Note: the PDK is modified. The flow below ran on ASAP7 with modified .lib files, in which the cells' delays, pin capacitances and power were randomly rescaled. The results are therefore not those of the original ASAP7. The other PDK files (.lef, .gds, wire RC) are unchanged.

`src/rtl/awg_pkg.sv`:
```
// Shared types and constants for the AWG phase-accumulator waveform generator.
package awg_pkg;

  localparam int PHASE_W_DEF = 32;
  localparam int DAC_W_DEF   = 14;

  localparam logic [DAC_W_DEF-1:0] MIDSCALE = 14'h2000;

  typedef enum logic [1:0] {
    WAVE_SAW  = 2'd0,
    WAVE_TRI  = 2'd1,
    WAVE_SQR  = 2'd2,
    WAVE_HOLD = 2'd3
  } wave_e;

  typedef enum logic [1:0] {
    IDLE = 2'd0,
    RUN  = 2'd1,
    PEND = 2'd2
  } state_e;

endpackage

```
`src/rtl/awg_wave_map.sv`:
```
// Registered phase-to-sample mapper: one clock from truncated phase to offset-binary DAC code.
module awg_wave_map
  import awg_pkg::*;
#(
  parameter int DAC_W = DAC_W_DEF
) (
  input  logic             clk,
  input  logic             rst,
  input  logic             en,
  input  logic [DAC_W-1:0] p,
  input  wave_e            wave,
  input  logic [7:0]       duty,
  output logic [DAC_W-1:0] da_data,
  output logic             da_valid
);

  localparam logic [DAC_W-1:0] MID = {1'b1, {(DAC_W-1){1'b0}}};

  // Square compares the top 8 phase bits against duty, so duty 0 never goes high.
  function automatic logic [DAC_W-1:0] map_sample(input logic [DAC_W-1:0] ph,
                                                  input wave_e          wv,
                                                  input logic [7:0]     dt);
    logic [DAC_W-1:0] tri_up;
    tri_up = {ph[DAC_W-2:0], 1'b0};
    case (wv)
      WAVE_SAW: map_sample = ph;
      WAVE_TRI: map_sample = ph[DAC_W-1] ? ~tri_up : tri_up;
      WAVE_SQR: map_sample = (ph[DAC_W-1 -: 8] < dt) ? {DAC_W{1'b1}} : {DAC_W{1'b0}};
      default:  map_sample = MID;
    endcase
  endfunction

  logic [DAC_W-1:0] sample_p0;

  always_comb begin
    sample_p0 = MID;
    if (en) sample_p0 = map_sample(p, wave, duty);
  end

  // p0 -> p1: sample register feeding the DAC output register
  always_ff @(posedge clk or posedge rst) begin
    if (rst) begin
      da_data  <= MID;
      da_valid <= 1'b0;
    end else begin
      da_data  <= sample_p0;
      da_valid <= en;
    end
  end

endmodule

```
`src/rtl/awg_wave_gen.sv`:
```
// Phase-accumulator waveform generator; config changes are deferred to a phase wrap.
module awg_wave_gen
  import awg_pkg::*;
#(
  parameter int PHASE_W = PHASE_W_DEF,
  parameter int DAC_W   = DAC_W_DEF
) (
  input  logic               clk,
  input  logic               rst,
  input  logic               en,
  input  logic               cfg_valid,
  output logic               cfg_ready,
  input  logic [PHASE_W-1:0] cfg_ftw,
  input  logic [1:0]         cfg_wave,
  input  logic [7:0]         cfg_duty,
  output logic [DAC_W-1:0]   da_data,
  output logic               da_valid,
  output logic               wrap
);

  state_e             state_q, state_d;
  logic [PHASE_W-1:0] phase_p0;
  logic [PHASE_W:0]   sum_p0;
  logic               carry_p0;
  logic               carry_p1;

  logic [PHASE_W-1:0] act_ftw;
  wave_e              act_wave;
  logic [7:0]         act_duty;
  logic [PHASE_W-1:0] pend_ftw;
  wave_e              pend_wave;
  logic [7:0]         pend_duty;

  logic cfg_acc;
  logic load_act;
  logic act_from_pend;
  logic load_pend;

  assign cfg_ready = (state_q != PEND);
  assign cfg_acc   = cfg_valid && cfg_ready;
  assign sum_p0    = {1'b0, phase_p0} + {1'b0, act_ftw};
  assign carry_p0  = sum_p0[PHASE_W];

  // A cfg accepted in RUN always waits for a later carry, even if one happens on the accepting edge.
  always_comb begin
    state_d       = state_q;
    load_act      = 1'b0;
    act_from_pend = 1'b0;
    load_pend     = 1'b0;
    if (!en) begin
      state_d = IDLE;
      if (state_q == PEND) act_from_pend = 1'b1;
      else if (cfg_acc)    load_act      = 1'b1;
    end else begin
      case (state_q)
        IDLE: begin
          state_d = RUN;
          if (cfg_acc) load_act = 1'b1;
        end
        RUN: begin
          if (cfg_acc) begin
            state_d   = PEND;
            load_pend = 1'b1;
          end
        end
        PEND: begin
          // With ftw 0 the accumulator never wraps, so release the pending cfg at once.
          if (carry_p0 || (act_ftw == '0)) begin
            state_d       = RUN;
            act_from_pend = 1'b1;
          end
        end
        default: state_d = IDLE;
      endcase
    end
  end

  always_ff @(posedge clk or posedge rst) begin
    if (rst) state_q <= IDLE;
    else     state_q <= state_d;
  end

  always_ff @(posedge clk or posedge rst) begin
    if (rst) begin
      act_ftw  <= '0;
      act_wave <= WAVE_SAW;
      act_duty <= 8'h80;
    end else if (act_from_pend) begin
      act_ftw  <= pend_ftw;
      act_wave <= pend_wave;
      act_duty <= pend_duty;
    end else if (load_act) begin
      act_ftw  <= cfg_ftw;
      act_wave <= wave_e'(cfg_wave);
      act_duty <= cfg_duty;
    end
  end

  always_ff @(posedge clk) begin
    if (load_pend) begin
      pend_ftw  <= cfg_ftw;
      pend_wave <= wave_e'(cfg_wave);
      pend_duty <= cfg_duty;
    end
  end

  // p0: phase accumulator; carry is delayed a stage so wrap lines up with the wrapped sample
  always_ff @(posedge clk or posedge rst) begin
    if (rst) begin
      phase_p0 <= '0;
      carry_p1 <= 1'b0;
      wrap     <= 1'b0;
    end else if (en) begin
      phase_p0 <= sum_p0[PHASE_W-1:0];
      carry_p1 <= carry_p0;
      wrap     <= carry_p1;
    end else begin
      phase_p0 <= '0;
      carry_p1 <= 1'b0;
      wrap     <= 1'b0;
    end
  end

  awg_wave_map #(
    .DAC_W(DAC_W)
  ) u_map (
    .clk     (clk),
    .rst     (rst),
    .en      (en),
    .p       (phase_p0[PHASE_W-1 -: DAC_W]),
    .wave    (act_wave),
    .duty    (act_duty),
    .da_data (da_data),
    .da_valid(da_valid)
  );

endmodule

```
`config.mk`:
```
export PLATFORM = asap7
export DESIGN_NAME = awg_wave_gen
export DESIGN_NICKNAME = d
export VERILOG_FILES = /design/src/rtl/awg_pkg.sv /design/src/rtl/awg_wave_map.sv /design/src/rtl/awg_wave_gen.sv
export SDC_FILE = /design/constraint.sdc
export NUM_CORES = 1
export LEC_CHECK = 0
export ABC_AREA = 1
export BUFFER_PORTS_ARGS = -buffer_cell BUFx2_ASAP7_75t_R
export CORE_MARGIN = 0.5
export CORE_UTILIZATION = 35
export CORNER = WC
export CTS_CLUSTER_SIZE = 20
export DETAILED_ROUTE_END_ITERATION = 12
export PLACE_DENSITY = 0.64
export SYNTH_ARGS = -nofsm -noshare
export SYNTH_HDL_FRONTEND = slang
export SYNTH_SLANG_ARGS = --single-unit
export TNS_END_PERCENT = 100
export WC_NLDM_LIB_FILES = /design/modified/asap7sc7p5t_AO_RVT_SS_nldm_211120.lib /design/modified/asap7sc7p5t_INVBUF_RVT_SS_nldm_220122.lib /design/modified/asap7sc7p5t_OA_RVT_SS_nldm_211120.lib /design/modified/asap7sc7p5t_SIMPLE_RVT_SS_nldm_211120.lib /design/modified/asap7sc7p5t_SEQ_RVT_SS_nldm_220123.lib
```
`constraint.sdc`:
```
# times in ps, capacitances in fF
create_clock -name clk -period 310 [get_ports clk]
set_input_delay 31 -clock clk [delete_from_list [all_inputs] [get_ports clk]]
set_output_delay 31 -clock clk [all_outputs]
set_load 0.5 [all_outputs]
```
`asap7_excerpts/config.mk`:
```
# Excerpt of asap7/config.mk
# The design's config.mk overrides what is set with ?=.
export DONT_USE_CELLS          = *x1p*_ASAP7* *xp*_ASAP7*
export DONT_USE_CELLS          += SDF* ICG*
export MIN_ROUTING_LAYER       ?= M2
export MIN_CLK_ROUTING_LAYER   ?= M4
export MAX_ROUTING_LAYER       ?= M7
```
`asap7_excerpts/tech.lef`:
```
# Excerpt of asap7/lef/asap7_tech_1x_201209.lef
LAYER M1
  TYPE ROUTING ;
  DIRECTION VERTICAL ;
  PITCH 0.036 ;
  WIDTH 0.018 ;
END M1
LAYER M2
  TYPE ROUTING ;
  DIRECTION HORIZONTAL ;
  WIDTH 0.018 ;
  PITCH 0.045 0.036 ;
END M2
LAYER M3
  TYPE ROUTING ;
  DIRECTION VERTICAL ;
  PITCH 0.036 ;
  WIDTH 0.018 ;
END M3
LAYER M4
  TYPE ROUTING ;
  DIRECTION HORIZONTAL ;
  PITCH 0.048 ;
  WIDTH 0.024 ;
END M4
LAYER M5
  TYPE ROUTING ;
  DIRECTION VERTICAL ;
  PITCH 0.048 ;
  WIDTH 0.024 ;
END M5
LAYER M6
  TYPE ROUTING ;
  DIRECTION HORIZONTAL ;
  PITCH 0.064 ;
  WIDTH 0.032 ;
END M6
LAYER M7
  TYPE ROUTING ;
  DIRECTION VERTICAL ;
  PITCH 0.064 ;
  WIDTH 0.032 ;
  TYPE ROUTING ;
  DIRECTION VERTICAL ;
END M7
# Excerpt of asap7/lef/asap7sc7p5t_28_R_1x_220121a.lef
SITE asap7sc7p5t
  CLASS CORE ;
  SIZE 0.054 BY 0.270 ;
END asap7sc7p5t
```
`asap7_excerpts/setRC.tcl`:
```
# Excerpt of asap7/setRC.tcl
# kohm/um and fF/um, for estimates until the routed wires are extracted.
set_layer_rc -layer M2 -resistance 4.62311E-02 -capacitance 1.84542E-01
set_layer_rc -layer M3 -resistance 3.63251E-02 -capacitance 1.53955E-01
set_layer_rc -layer M4 -resistance 2.03083E-02 -capacitance 1.89434E-01
set_layer_rc -layer M5 -resistance 1.93005E-02 -capacitance 1.71593E-01
set_layer_rc -layer M6 -resistance 1.18619E-02 -capacitance 1.76146E-01
set_layer_rc -layer M7 -resistance 1.25311E-02 -capacitance 1.47030E-01
set_wire_rc -signal -resistance 3.23151E-02 -capacitance 1.73323E-01
set_wire_rc -clock -resistance 5.13971E-02 -capacitance 1.44549E-01
```
`asap7_excerpts/modified/cells.lib`:
```
/* Modified .lib (not the original ASAP7 values) */
/* An excerpt, not the whole library; the values are the modified ones that the flow read. Cells:
   for some kinds of gate, the type with the most total area after synthesis. It also covers part of
   the worst setup path after layout. Some of that path's arcs have their delay table, with only the
   index points near the path's slews and loads. Of an arc's conditions, only those that set its
   delay on the path are kept. The other tables are samples, cut to their first index points. Units
   and nominal conditions, the same in each file, are given once. Everything else is left out. */
/* /design/modified/asap7sc7p5t_AO_RVT_SS_nldm_211120.lib (modified) */
library (asap7sc7p5t_AO_RVT_SS_nldm_211120) {
  delay_model : table_lookup;
  capacitive_load_unit (1,ff);
  leakage_power_unit : "1pW";
  time_unit : "1ps";
  voltage_unit : "1V";
  input_threshold_pct_fall : 50;
  input_threshold_pct_rise : 50;
  nom_voltage : 0.63;
  output_threshold_pct_fall : 50;
  output_threshold_pct_rise : 50;
  slew_lower_threshold_pct_fall : 10;
  slew_lower_threshold_pct_rise : 10;
  slew_upper_threshold_pct_fall : 90;
  slew_upper_threshold_pct_rise : 90;
  lu_table_template (delay_template_7x7_x1) {
    variable_1 : input_net_transition;
    variable_2 : total_output_net_capacitance;
  }
  cell (AOI21x1_ASAP7_75t_R) {
    area : 0.11664;
    leakage_power () {
      value : 2767.42;
    }
    pin (Y) {
      direction : output;
      function : "(!A1 * !B) + (!A2 * !B)";
      timing () {
        related_pin : "A1";
        timing_sense : negative_unate;
        timing_type : combinational;
        cell_rise (delay_template_7x7_x1) {
          index_1 ("5, 10, 20, 40");
          index_2 ("0.36, 0.72, 1.44");
          values ( \
            "9.15382, 11.0221, 14.6192", \
            "10.0574, 11.9392, 15.5884", \
            "11.7674, 13.7411, 17.4095", \
            "13.9369, 16.3725, 20.6731" \
          );
        }
      }
    }
    pin (A1) {
      direction : input;
      capacitance : 0.916211;
    }
    pin (A2) {
      direction : input;
      capacitance : 0.787963;
    }
    pin (B) {
      direction : input;
      capacitance : 0.949051;
    }
  }
}
/* /design/modified/asap7sc7p5t_INVBUF_RVT_SS_nldm_220122.lib (modified) */
library (asap7sc7p5t_INVBUF_RVT_SS_nldm_211120) {
  lu_table_template (delay_template_7x7_x1) {
    variable_1 : input_net_transition;
    variable_2 : total_output_net_capacitance;
  }
  cell (BUFx2_ASAP7_75t_R) {
    area : 0.0729;
    leakage_power () {
      value : 4941.06;
    }
    pin (Y) {
      direction : output;
      function : "A";
    }
    pin (A) {
      direction : input;
      capacitance : 0.410265;
    }
  }
  cell (BUFx6f_ASAP7_75t_R) {
    area : 0.1458;
    pin (Y) {
      direction : output;
      function : "A";
      timing () {
        related_pin : "A";
        timing_sense : positive_unate;
        timing_type : combinational;
        cell_fall (delay_template_7x7_x1) {
          index_1 ("20, 40, 80");
          index_2 ("2.88, 5.76, 11.52");
          values ( \
            "27.3678, 30.5829, 35.9462", \
            "33.9044, 37.1414, 42.4766", \
            "43.5297, 47.0101, 52.6636" \
          );
        }
      }
    }
    pin (A) {
      direction : input;
      capacitance : 0.906584;
    }
  }
  cell (INVx1_ASAP7_75t_R) {
    area : 0.04374;
    leakage_power () {
      value : 1025.38;
    }
    pin (Y) {
      direction : output;
      function : "!A";
    }
    pin (A) {
      direction : input;
      capacitance : 0.439862;
    }
  }
  cell (INVx2_ASAP7_75t_R) {
    area : 0.05832;
    pin (Y) {
      direction : output;
      function : "!A";
      timing () {
        related_pin : "A";
        timing_sense : negative_unate;
        timing_type : combinational;
        cell_rise (delay_template_7x7_x1) {
          index_1 ("10, 20");
          index_2 ("1.44, 2.88");
          values ( \
            "8.53585, 12.2465", \
            "11.2554, 15.1232" \
          );
        }
      }
    }
    pin (A) {
      direction : input;
      capacitance : 0.843114;
    }
  }
}
/* /design/modified/asap7sc7p5t_OA_RVT_SS_nldm_211120.lib (modified) */
library (asap7sc7p5t_OA_RVT_SS_nldm_211120) {
  lu_table_template (delay_template_7x7_x1) {
    variable_1 : input_net_transition;
    variable_2 : total_output_net_capacitance;
  }
  power_lut_template (power_template_7x7_x1) {
    variable_1 : input_transition_time;
    variable_2 : total_output_net_capacitance;
  }
  cell (OAI21x1_ASAP7_75t_R) {
    area : 0.11664;
    leakage_power () {
      value : 3570.22;
    }
    pin (Y) {
      direction : output;
      function : "(!A1 * !A2) + (!B)";
      timing () {
        related_pin : "A2";
        timing_sense : negative_unate;
        timing_type : combinational;
        cell_fall (delay_template_7x7_x1) {
          index_1 ("5, 10, 20, 40, 80");
          index_2 ("0.72, 1.44, 2.88");
          values ( \
            "5.58307, 7.20982, 10.4322", \
            "6.30253, 7.93443, 11.1535", \
            "7.60946, 9.3075, 12.5114", \
            "9.63161, 11.5918, 15.1915", \
            "12.5635, 15.1165, 19.4593" \
          );
        }
      }
      internal_power () {
        related_pin : "B";
        when : "(!A1 * A2)";
        rise_power (power_template_7x7_x1) {
          index_1 ("5, 10");
          index_2 ("0.72, 1.44, 2.88");
          values ( \
            "0.213457, 0.216127, 0.218471", \
            "0.209663, 0.212328, 0.216106" \
          );
        }
      }
    }
    pin (A1) {
      direction : input;
      capacitance : 0.73005;
    }
    pin (A2) {
      direction : input;
      capacitance : 0.620801;
    }
    pin (B) {
      direction : input;
      capacitance : 0.828968;
    }
  }
}
/* /design/modified/asap7sc7p5t_SIMPLE_RVT_SS_nldm_211120.lib (modified) */
library (asap7sc7p5t_SIMPLE_RVT_SS_nldm_211120) {
  lu_table_template (delay_template_7x7_x1) {
    variable_1 : input_net_transition;
    variable_2 : total_output_net_capacitance;
  }
  power_lut_template (power_template_7x7_x1) {
    variable_1 : input_transition_time;
    variable_2 : total_output_net_capacitance;
  }
  cell (AND4x1_ASAP7_75t_R) {
    area : 0.10206;
    leakage_power () {
      value : 2766.8;
    }
    pin (Y) {
      direction : output;
      function : "(A * B * C * D)";
      timing () {
        related_pin : "A";
        timing_sense : positive_unate;
        timing_type : combinational;
        cell_rise (delay_template_7x7_x1) {
          index_1 ("5, 10, 20");
          index_2 ("0.72, 1.44, 2.88");
          values ( \
            "31.3462, 36.5578, 45.4017", \
            "32.177, 37.37, 46.1479", \
            "34.0545, 39.2521, 48.0422" \
          );
        }
      }
    }
    pin (A) {
      direction : input;
      capacitance : 0.370551;
    }
    pin (B) {
      direction : input;
      capacitance : 0.34233;
    }
    pin (C) {
      direction : input;
      capacitance : 0.339897;
    }
    pin (D) {
      direction : input;
      capacitance : 0.352742;
    }
  }
  cell (FAx1_ASAP7_75t_R) {
    area : 0.20412;
    leakage_power () {
      value : 6840.29;
    }
    pin (CON) {
      direction : output;
      function : "(!A * !B) + (!A * !CI) + (!B * !CI)";
      timing () {
        related_pin : "CI";
        timing_sense : negative_unate;
        timing_type : combinational;
        when : "(!A * B)";
        cell_rise (delay_template_7x7_x1) {
          index_1 ("10, 20, 40");
          index_2 ("0.72, 1.44");
          values ( \
            "28.4307, 37.6619", \
            "31.0525, 40.2905", \
            "37.0142, 46.1143" \
          );
        }
      }
    }
    pin (SN) {
      direction : output;
      function : "(A * B * !CI) + (A * !B * CI) + (!A * B * CI) + (!A * !B * !CI)";
    }
    pin (A) {
      direction : input;
      capacitance : 1.54691;
    }
    pin (B) {
      direction : input;
      capacitance : 1.69259;
    }
    pin (CI) {
      direction : input;
      capacitance : 1.28441;
    }
  }
  cell (NAND2x1_ASAP7_75t_R) {
    area : 0.08748;
    leakage_power () {
      value : 1336.07;
    }
    pin (Y) {
      direction : output;
      function : "(!A) + (!B)";
      internal_power () {
        related_pin : "B";
        rise_power (power_template_7x7_x1) {
          index_1 ("5, 10, 20");
          index_2 ("0.72, 1.44");
          values ( \
            "0.187349, 0.193209", \
            "0.179655, 0.186992", \
            "0.17368, 0.177638" \
          );
        }
      }
    }
    pin (A) {
      direction : input;
      capacitance : 0.786164;
    }
    pin (B) {
      direction : input;
      capacitance : 0.785777;
    }
  }
  cell (NAND2x2_ASAP7_75t_R) {
    area : 0.1458;
    pin (Y) {
      direction : output;
      function : "(!A) + (!B)";
      timing () {
        related_pin : "A";
        timing_sense : negative_unate;
        timing_type : combinational;
        cell_fall (delay_template_7x7_x1) {
          index_1 ("40, 80");
          index_2 ("5.76, 11.52");
          values ( \
            "22.4563, 32.2205", \
            "28.4673, 39.8349" \
          );
        }
      }
    }
    pin (A) {
      direction : input;
      capacitance : 1.52254;
    }
    pin (B) {
      direction : input;
      capacitance : 1.62431;
    }
  }
  cell (NOR2x1_ASAP7_75t_R) {
    area : 0.08748;
    leakage_power () {
      value : 2272.25;
    }
    pin (Y) {
      direction : output;
      function : "(!A * !B)";
      timing () {
        related_pin : "A";
        timing_sense : negative_unate;
        timing_type : combinational;
        cell_fall (delay_template_7x7_x1) {
          index_1 ("20, 40");
          index_2 ("0.72, 1.44, 2.88, 5.76");
          values ( \
            "13.0543, 15.8385, 21.1901, 31.7649", \
            "17.744, 21.2587, 26.9702, 37.3985" \
          );
        }
      }
    }
    pin (A) {
      direction : input;
      capacitance : 0.714556;
    }
    pin (B) {
      direction : input;
      capacitance : 0.726297;
    }
  }
  cell (OR2x2_ASAP7_75t_R) {
    area : 0.08748;
    leakage_power () {
      value : 2418.57;
    }
    pin (Y) {
      direction : output;
      function : "(A) + (B)";
      timing () {
        related_pin : "A";
        timing_sense : positive_unate;
        timing_type : combinational;
        cell_rise (delay_template_7x7_x1) {
          index_1 ("5, 10");
          index_2 ("1.44, 2.88");
          values ( \
            "18.2882, 22.0082", \
            "19.6084, 23.3249" \
          );
        }
      }
    }
    pin (A) {
      direction : input;
      capacitance : 0.397349;
    }
    pin (B) {
      direction : input;
      capacitance : 0.40893;
    }
  }
  cell (TIEHIx1_ASAP7_75t_R) {
    area : 0.04374;
    leakage_power () {
      value : 2.02005;
    }
    pin (H) {
      direction : output;
      function : "1";
    }
  }
  cell (XOR2x2_ASAP7_75t_R) {
    area : 0.16038;
    leakage_power () {
      value : 7504.69;
    }
    pin (Y) {
      direction : output;
      function : "(A * !B) + (!A * B)";
      timing () {
        related_pin : "A";
        timing_sense : positive_unate;
        timing_type : combinational;
        when : "!B";
        cell_rise (delay_template_7x7_x1) {
          index_1 ("5, 10, 20");
          index_2 ("1.44, 2.88");
          values ( \
            "23.6495, 28.0208", \
            "24.6923, 29.0542", \
            "26.4887, 30.8505" \
          );
        }
      }
    }
    pin (A) {
      direction : input;
      capacitance : 0.610024;
    }
    pin (B) {
      direction : input;
      capacitance : 0.648832;
    }
  }
}
/* /design/modified/asap7sc7p5t_SEQ_RVT_SS_nldm_220123.lib (modified) */
library (asap7sc7p5t_SEQ_RVT_SS_nldm_220123) {
  lu_table_template (delay_template_7x7) {
    variable_1 : input_net_transition;
    variable_2 : total_output_net_capacitance;
  }
  power_lut_template (passive_power_template_7x1) {
    variable_1 : input_transition_time;
  }
  cell (DFFASRHQNx1_ASAP7_75t_R) {
    area : 0.37908;
    leakage_power () {
      value : 9170.05;
    }
    pin (QN) {
      direction : output;
      function : "IQN";
      timing () {
        related_pin : "CLK";
        timing_sense : non_unate;
        timing_type : rising_edge;
        cell_rise (delay_template_7x7) {
          index_1 ("10, 20, 40");
          index_2 ("0.72, 1.44, 2.88");
          values ( \
            "48.6695, 53.8011, 62.2926", \
            "51.012, 56.1486, 64.6411", \
            "55.3858, 60.5094, 69.0001" \
          );
        }
      }
    }
    pin (CLK) {
      direction : input;
      capacitance : 0.325487;
      internal_power () {
        when : "(!D * !RESETN * !SETN * !QN)";
        rise_power (passive_power_template_7x1) {
          index_1 ("5, 10, 20");
          values ( \
            "0.290807, 0.288654, 0.285242" \
          );
        }
      }
    }
    pin (D) {
      direction : input;
      capacitance : 0.395858;
    }
    pin (RESETN) {
      direction : input;
      capacitance : 0.528019;
    }
    pin (SETN) {
      direction : input;
      capacitance : 0.769807;
    }
    ff (IQN,IQNN) {
      clear : "!SETN";
      clocked_on : "CLK";
      next_state : "!D";
      preset : "!RESETN";
    }
  }
}
```
# results with the modified .lib
# After elaboration in Yosys (flattened, before gate mapping)
# Index checks and enable logic that the tools add are counted.
classes:
  n_addsub: 1
  n_reduce_logical: 7
  eq_ne: 7
  muxes: 27
  order_cmp: 1
  n_bitwise: 1
ops:
  columns: ["operator", "n"]
  rows:
  - ["$mux W32", 3]
  - ["$mux W14", 3]
  - ["$pmux W14 S3", 1]
  - ["$add A32 B32 Y33", 1]
  - ["$logic_not A32 Y1", 1]
  - ["$mux W8", 2]
  - ["$not A14 Y14", 1]
  - ["$mux W1", 12]
  - ["$mux W2", 5]
  - ["$lt A8 B8 Y1", 1]
  - ["$pmux W2 S3", 1]
  - ["$eq A2 B1 Y1 const B", 2]
  - ["$eq A2 B2 Y1 const B", 2]
  - ["$logic_not A2 Y1", 2]
  - ["$ne A3 B2 Y1 const B", 1]
  - ["$ne A3 B3 Y1 const B", 1]
  - ["$ne A2 B2 Y1 const B", 1]
  - ["$reduce_and A2 Y1", 1]
  - ["$reduce_bool A2 Y1", 1]
  - ["$logic_and A1 B1 Y1", 1]
  - ["$logic_or A1 B1 Y1", 1]
word_totals:
  word_cells: 56
  register_bits: 135
  inputBits: 46

# Longest topological paths before layout
logic_depth:
  depth_word: 7
  depth_mapped: 14
  mapped_depth_nobuf: 14

# By module
# From an unflattened synthesis, not the netlist that was laid out.
hier_totals:
  hier_cells: 1107
  area_unflattened_um2: 138.218
modules_own_cells:
  columns: ["mod", "n_inst", "seq_area_each_um2", "cells_each", "area_each_um2"]
  rows:
  - ["awg_wave_gen", 1, 41.815, 950, 119.673]
  - ["awg_wave_map", 1, 5.686, 157, 18.546]

# Worst setup path before layout
# OpenSTA, ideal clock, no wires.
synth_timing:
  path_kind: "reg-to-reg"
  start: "register act_ftw[1]"
  end: "register act_ftw[0]"
  path_slack_ps: -4.0
  setup_ps: 21.4
  path_buffers: 1
  required_time_ps: 288.6
  period_less_slack_ps: 314.0
  stages_incl_launch_ff: 15
  arrival_ps: 292.6
  path_cell_list: "DFFASRHQNx1 -> INVx1 -> FAx1 -> INVx1 -> OAI21x1 -> OAI21x1 -> AOI21x1 -> OAI21x1 -> INVx1 -> OAI21x1 -> OAI21x1 -> BUFx3 -> OAI21x1 -> INVx1 -> OAI21x1"
synth_between:
  elab_chain_len: 6
  elab_cells_between_ends: 8
synth_lines:
  columns: ["element", "line", "rtl"]
  rows:
  - ["start, declared", "awg_wave_gen.sv:27", "logic [PHASE_W-1:0] act_ftw;"]
  - ["start signal, assigned", "awg_wave_gen.sv:89", "act_ftw <= pend_ftw;"]
  - ["start signal, assigned", "awg_wave_gen.sv:93", "act_ftw <= cfg_ftw;"]
  - ["$add A32 B32 Y33 / $logic_not A32 Y1 (equally long branches)", "awg_wave_gen.sv:41, awg_wave_gen.sv:68", null]
  - ["$logic_or A1 B1 Y1 (*)", "awg_wave_gen.sv:68", "if (carry_p0 || (act_ftw == '0)) begin"]
  - ["$mux W1 (*)", "awg_wave_gen.sv:68", null]
  - ["$mux W1 (*)", "awg_wave_gen.sv:55", "case (state_q)"]
  - ["$mux W1 (*)", "awg_wave_gen.sv:50", "if (!en) begin"]
  - ["$mux W32 / $reduce_bool A2 Y1 (equally long branches)", null, null]
# Mark *: on every way between the ends. The rest lies on a longest branch, timed or not.
# A chain may end at the register's enable or synchronous reset.

# Final worst setup path
layout_timing:
  start: "register phase_p0[0]"
  end: "register act_duty[2]"
layout_between:
  elab_chain_len: 6
  elab_cells_between_ends: 7
layout_lines:
  columns: ["element", "line", "rtl"]
  rows:
  - ["start, declared", "awg_wave_gen.sv:22", "logic [PHASE_W-1:0] phase_p0;"]
  - ["start signal, assigned", "awg_wave_gen.sv:114", "phase_p0 <= sum_p0[PHASE_W-1:0];"]
  - ["$add A32 B32 Y33 (*)", "awg_wave_gen.sv:41", "assign sum_p0 = {1'b0, phase_p0} + {1'b0, act_ftw};"]
  - ["$logic_or A1 B1 Y1 (*)", "awg_wave_gen.sv:68", null]
  - ["$mux W1 (*)", "awg_wave_gen.sv:68", null]
  - ["$mux W1 (*)", "awg_wave_gen.sv:55", null]
  - ["$mux W1 (*)", "awg_wave_gen.sv:50", null]
  - ["$mux W8 / $reduce_bool A2 Y1 (equally long branches)", null, null]
  - ["end signal, assigned", "awg_wave_gen.sv:91", "act_duty <= pend_duty;"]
  - ["end signal, assigned", "awg_wave_gen.sv:95", "act_duty <= cfg_duty;"]
  - ["end, declared", "awg_wave_gen.sv:29", "logic [7:0] act_duty;"]
# Marked as above.

# Cells and area after synthesis, for the excerpt's cell types
synth_cells_by_type:
  columns: ["cell_type", "n", "total_area_um2"]
  rows:
  - ["DFFASRHQNx1", 93, 35.254]
  - ["OAI21x1", 177, 20.645]
  - ["NAND2x1", 157, 13.734]
  - ["AOI21x1", 64, 7.465]
  - ["NOR2x1", 85, 7.436]
  - ["INVx1", 145, 6.342]
  - ["BUFx2", 84, 6.124]
  - ["XOR2x2", 37, 5.934]
  - ["AND4x1", 8, 0.816]
  - ["BUFx6f", 4, 0.583]
  - ["NAND2x2", 3, 0.437]
  - ["OR2x2", 5, 0.437]
  - ["FAx1", 1, 0.204]
  - ["INVx2", 1, 0.058]
  - ["TIEHIx1", 1, 0.044]
  - ["types not in the excerpt (15)", 186, 28.650]
  - ["all cells", 1051, 134.165]

# Slew, load and delay along the final worst setup path
# Loads are pin plus wire capacitance. Wire resistance can move a delay away from a plain table lookup.
layout_launch:
  path_kind: "reg-to-reg"
  launch_clock_arrival_ps: 108.1
layout_arcs:
  columns: ["cell_type", "arc", "edges", "input_wire_delay_ps", "in_slew_ps", "fanout", "load_cap_fF", "cell_delay_ps", "t_out_ps"]
  rows:
  - ["DFFASRHQNx1", "CLK to QN", "rise to rise", 0.0, 20.3, 2, 1.32, 55.4, 163.5]
  - ["NOR2x1", "A to Y", "rise to fall", 0.1, 24.8, 2, 1.96, 19.1, 182.6]
  - ["FAx1", "CI to CON", "fall to rise", 0.1, 22.0, 1, 0.80, 32.7, 215.4]
  - ["INVx1", "A to Y", "rise to fall", 0.1, 54.0, 2, 1.42, 20.5, 236.1]
  - ["OAI21x1", "B to Y", "fall to rise", 0.1, 21.5, 2, 1.05, 7.6, 243.7]
  - ["OAI21x1", "A2 to Y", "rise to fall", 0.0, 14.0, 4, 2.70, 11.2, 255.0]
  - ["AOI21x1", "A1 to Y", "fall to rise", 0.3, 17.1, 2, 1.42, 16.7, 272.0]
  - ["OAI21x1", "A2 to Y", "rise to fall", 0.1, 23.6, 3, 1.87, 10.6, 282.8]
  - ["INVx2", "A to Y", "fall to rise", 0.1, 13.4, 2, 1.23, 8.9, 291.8]
  - ["OAI21x1", "A2 to Y", "rise to fall", 0.1, 9.9, 2, 1.30, 7.6, 299.5]
  - ["OAI21x1", "A2 to Y", "fall to rise", 0.1, 10.2, 3, 5.68, 24.1, 323.8]
  - ["NAND2x2", "A to Y", "rise to fall", 0.5, 47.7, 8, 8.07, 27.2, 351.5]
  - ["BUFx6f", "A to Y", "fall to fall", 1.4, 36.5, 10, 8.33, 37.8, 390.7]
  - ["OAI21x1", "A2 to Y", "fall to rise", 1.1, 22.0, 1, 0.44, 8.9, 400.6]
layout_path_end:
  arrival_ps: 400.7
  required_time_ps: 394.3
  path_slack_ps: -6.3

# results with the modified .lib
==> results.json <==
{
  "status": "finished, violations left",
  "violations": "setup timing",
  "finalNonFillerCells": 1526,
  "crit_type": "register to register",
  "report.final.slew_viol_count": 0,
  "relSlewSlack_pct": 57.4,
  "max_freq_mhz": 3160,
  "place_congestion": 0.564,
  "grt_pass1_vias": 8866,
  "crit_required_ps": 394,
  "worstSetupStartpoint": "phase_p0[0]",
  "fin_crit_sh_pct": 102,
  "drtAntennaViolNets": 0,
  "reg2regPathDepth": 13,
  "finalCriticalPeriod_ps": 316,
  "wl_per_cell_um": 1.76,
  "dr.pass1.iters": 3,
  "power.leakage_nw": 3660,
  "overflow": 0,
  "synth-compound-area-share_pct": 28.8,
  "netlist_top_cells_area": "DFFASRHQNx1, OAI21x1, NAND2x1",
  "die_x_um": 20.6,
  "worstMarginPinSlew_ps": 136,
  "core-area_sq_um": 379,
  "start_kind": "register",
  "drcViolationCount": 0,
  "power_density_nw_per_um2": 14500,
  "end_kind": "register",
  "critPathArrivalTime_ps": 401,
  "post-synth-top-area-cell": "DFFASRHQNx1",
  "r2r_slack_ps": -6,
  "fillCellCount": 1879,
  "clock-skew-final_ps": 7.53,
  "ys_types": 30,
  "ir_drop_uv": 3820,
  "rsz0062_at_grt": "true",
  "hp-class": "input pin to async pin",
  "postRouteWirelength_um": 2680,
  "cts_tree": "built",
  "yosys_warnings": 1,
  "synth_cells": 1051,
  "cts_inserted_buffers": 17,
  "detail_route.vias_per_cell": 6.23,
  "synth.top_cell.area_share_pct": 26.3,
  "p_total_mw": 2.40,
  "hpwl_um": 2100,
  "synth-seq-area-share_pct": 35.4,
  "grt_use_total_pct": 7.95,
  "clock_path_buffers": 2,
  "critPathSlowestCell": "DFFASRHQNx1",
  "cp_max_fo": 10,
  "crit_end": "act_duty[2]",
  "root_buffer": "BUFx4",
  "synth_comb_area_leader": "compound AO/OA/AOI/OAI gates",
  "port_buffers": 62,
  "cts.sinks": 135,
  "drive_above_1_share_pct": 36.0,
  "path_common_cell": "OAI21x1",
  "io_pins": 63,
  "synthSimpleGateAreaFrac_pct": 18.8,
  "syn_area_per_cell_sq_um": 0.128,
  "die-area_sq_um": 423,
  "vias": 9513,
  "cp_cell_sequence": "NOR2x1 -> FAx1 -> INVx1 -> OAI21x1 -> OAI21x1 -> AOI21x1 -> OAI21x1 -> INVx2 -> OAI21x1 -> OAI21x1 -> NAND2x2 -> BUFx6f -> OAI21x1",
  "crit_buf_inv": 3,
  "die_h_um": 20.6,
  "initial_utilization_pct": 35.4,
  "htreeDepth": 4,
  "ys_ff_latch": 135,
  "fin_nets": 1416,
  "rows": 72,
  "cp_top_family": "compound AO/OA/AOI/OAI gates",
  "area_growth_pct": 23.7,
  "hold_viol_final": 0,
  "final_cell_area_sq_um": 166,
  "path_depth": 13,
  "drtIter0Drc": 185,
  "maxCapViolCount": 0,
  "post_dp_cell_area_sq_um": 149,
  "syn_area_sq_um": 134,
  "slowest_delay_ps": 55,
  "synth_xor_area_share_pct": 6.22,
  "synth_fa_ha_area_share_pct": 0.152,
  "timing.hold.ws_ps": 4.68,
  "grt_pass1_wl_um": 4350,
  "setup_violations": 36,
  "dp.cells": 1346,
  "grt_start_max_net_pins": 30,
  "r2r-start": "phase_p0[0]",
  "r2r_end": "act_duty[2]",
  "insertedDiodeCount": 0,
  "cts.clk_slew.worst_paths_ps": 20,
  "insertion_delay_ps": 109,
  "fin_ws_ps": -6.34
}
[cells by family after synthesis]
| group | after synthesis |
|---|---|
| AOI/OAI and AO/OA | 336 |
| and+or+nand+nor | 280 |
| buffers and inverters | 246 |
| DFF | 135 |
| xor gates and xnor gates | 52 |
| adders and majority gates | 1 |
| other | 1 |
[how the worst min path moves through the flow]
stage,from,end,slack [ps],cells after the start
final,rst,phase_p0[30],5,4
after global routing,cfg_duty[7],act_duty[7],2,7
after CTS,rst,phase_p0[30],2,4
after detailed placement,act_duty[0],act_duty[0],45,1
after global placement,act_duty[0],act_duty[0],45,1
after floorplan,en,u_map.da_valid,19,0
[placed cells by master (no fill, tap or decap), drive strengths merged, types with 2 or more instances in the layout]
cell and n:
NOR2 85, OR2 5, AND3 4, OR3 4, AO22 10, INV 157, BUF 327, XOR2 37
OAI22 10, XNOR2 15, NAND3 4, OA21 62, OA211 4, AND2 8, OAI21 177, NAND2 160
DFFHQN 42, AOI21 64, AND4 8, AO21 6, AOI211 2, NOR3 2, DFFASRHQN 93, TIEHI 93
[report_power, final]
| part | internal [mW] | leakage (nW) | switching, mW |
|---|---|---|---|
| clock network | 0.155 | 226 | 0.145 |
| registers | 0.805 | 790 | 0.0938 |
| logic | 0.585 | 2650 | 0.612 |
| total | 1.55 | 3660 | 0.851 |
[synthesized netlist by cell type]
cell type,n
OAI21x1,177
NAND2x1,157
INVx1,145
DFFASRHQNx1,93
NOR2x1,85
BUFx2,84
AOI21x1,64
OA21x2,62
DFFHQNx1,42
XOR2x2,37
XNOR2x2,15
BUFx3,12
AO22x1,10
OAI22x1,10
AND2x2,8
AND4x1,8
AO21x1,6
OR2x2,5
AND3x1,4
BUFx6f,4
NAND3x1,4
OA211x2,4
OR3x1,4
NAND2x2,3
AOI211x1,2
NOR3x1,2
FAx1,1
INVx2,1
OA22x2,1
TIEHIx1,1
[layout make-up]
type,count,area (sq um),area share (%)
timing repair buffer,307,25.4,15.3
tie,93,4.07,2.45
multi-input combinational,669,73.0,44.0
inverter,146,6.60,3.98
sequential,135,47.5,28.6
clock inverter,12,1.36,0.817
tap,144,4.20,2.53
clock buffer,20,3.72,2.24
[repair_timing]
action / CTS / global route
setup endpoints to repair: 42 / 43
pin swaps: 2 / 1
setup buffers: 3 / 11
resized for setup: 9 / 18
hold buffers: 133 / 0
hold endpoints to repair: 110 / 0
gates cloned: 0 / 1
[tightest hold or removal path: stages]
cell and delay (ps):
BUFx2 22, BUFx2 24, BUFx2 26, INVx3 28
[state kept, by name, indices dropped and copies added, names as in the netlist, 8 cells and up]
register       count
act_ftw           32
pend_ftw          32
phase_p0          32
u_map.da_data     14
act_duty           8
pend_duty          8
[per-stage QoR]
stage	worst slack [ps]	util (%)	TNS, ps
after floorplan	-2.98	-	-85.0
after global placement	3.76	39.2	0
after detailed placement	-2.22	39.2	-6.69
after CTS	-5.54	43.3	-114
after global routing	-16.9	43.8	-538
final	-6.34	43.8	-90.3
[per-layer routing]
layer	part of all wire (%)	up-vias	track usage, %	routed length, um
M4	6.1	52	1.63	163
M6	0	0	0	0
M3	50	348	15.8	1340
M1	-	3851	-	-
M5	1.5	0	1.54	41
M7	0	-	0	0
M2	43	5262	19.8	1140
(Power assumes the default switching activity.)
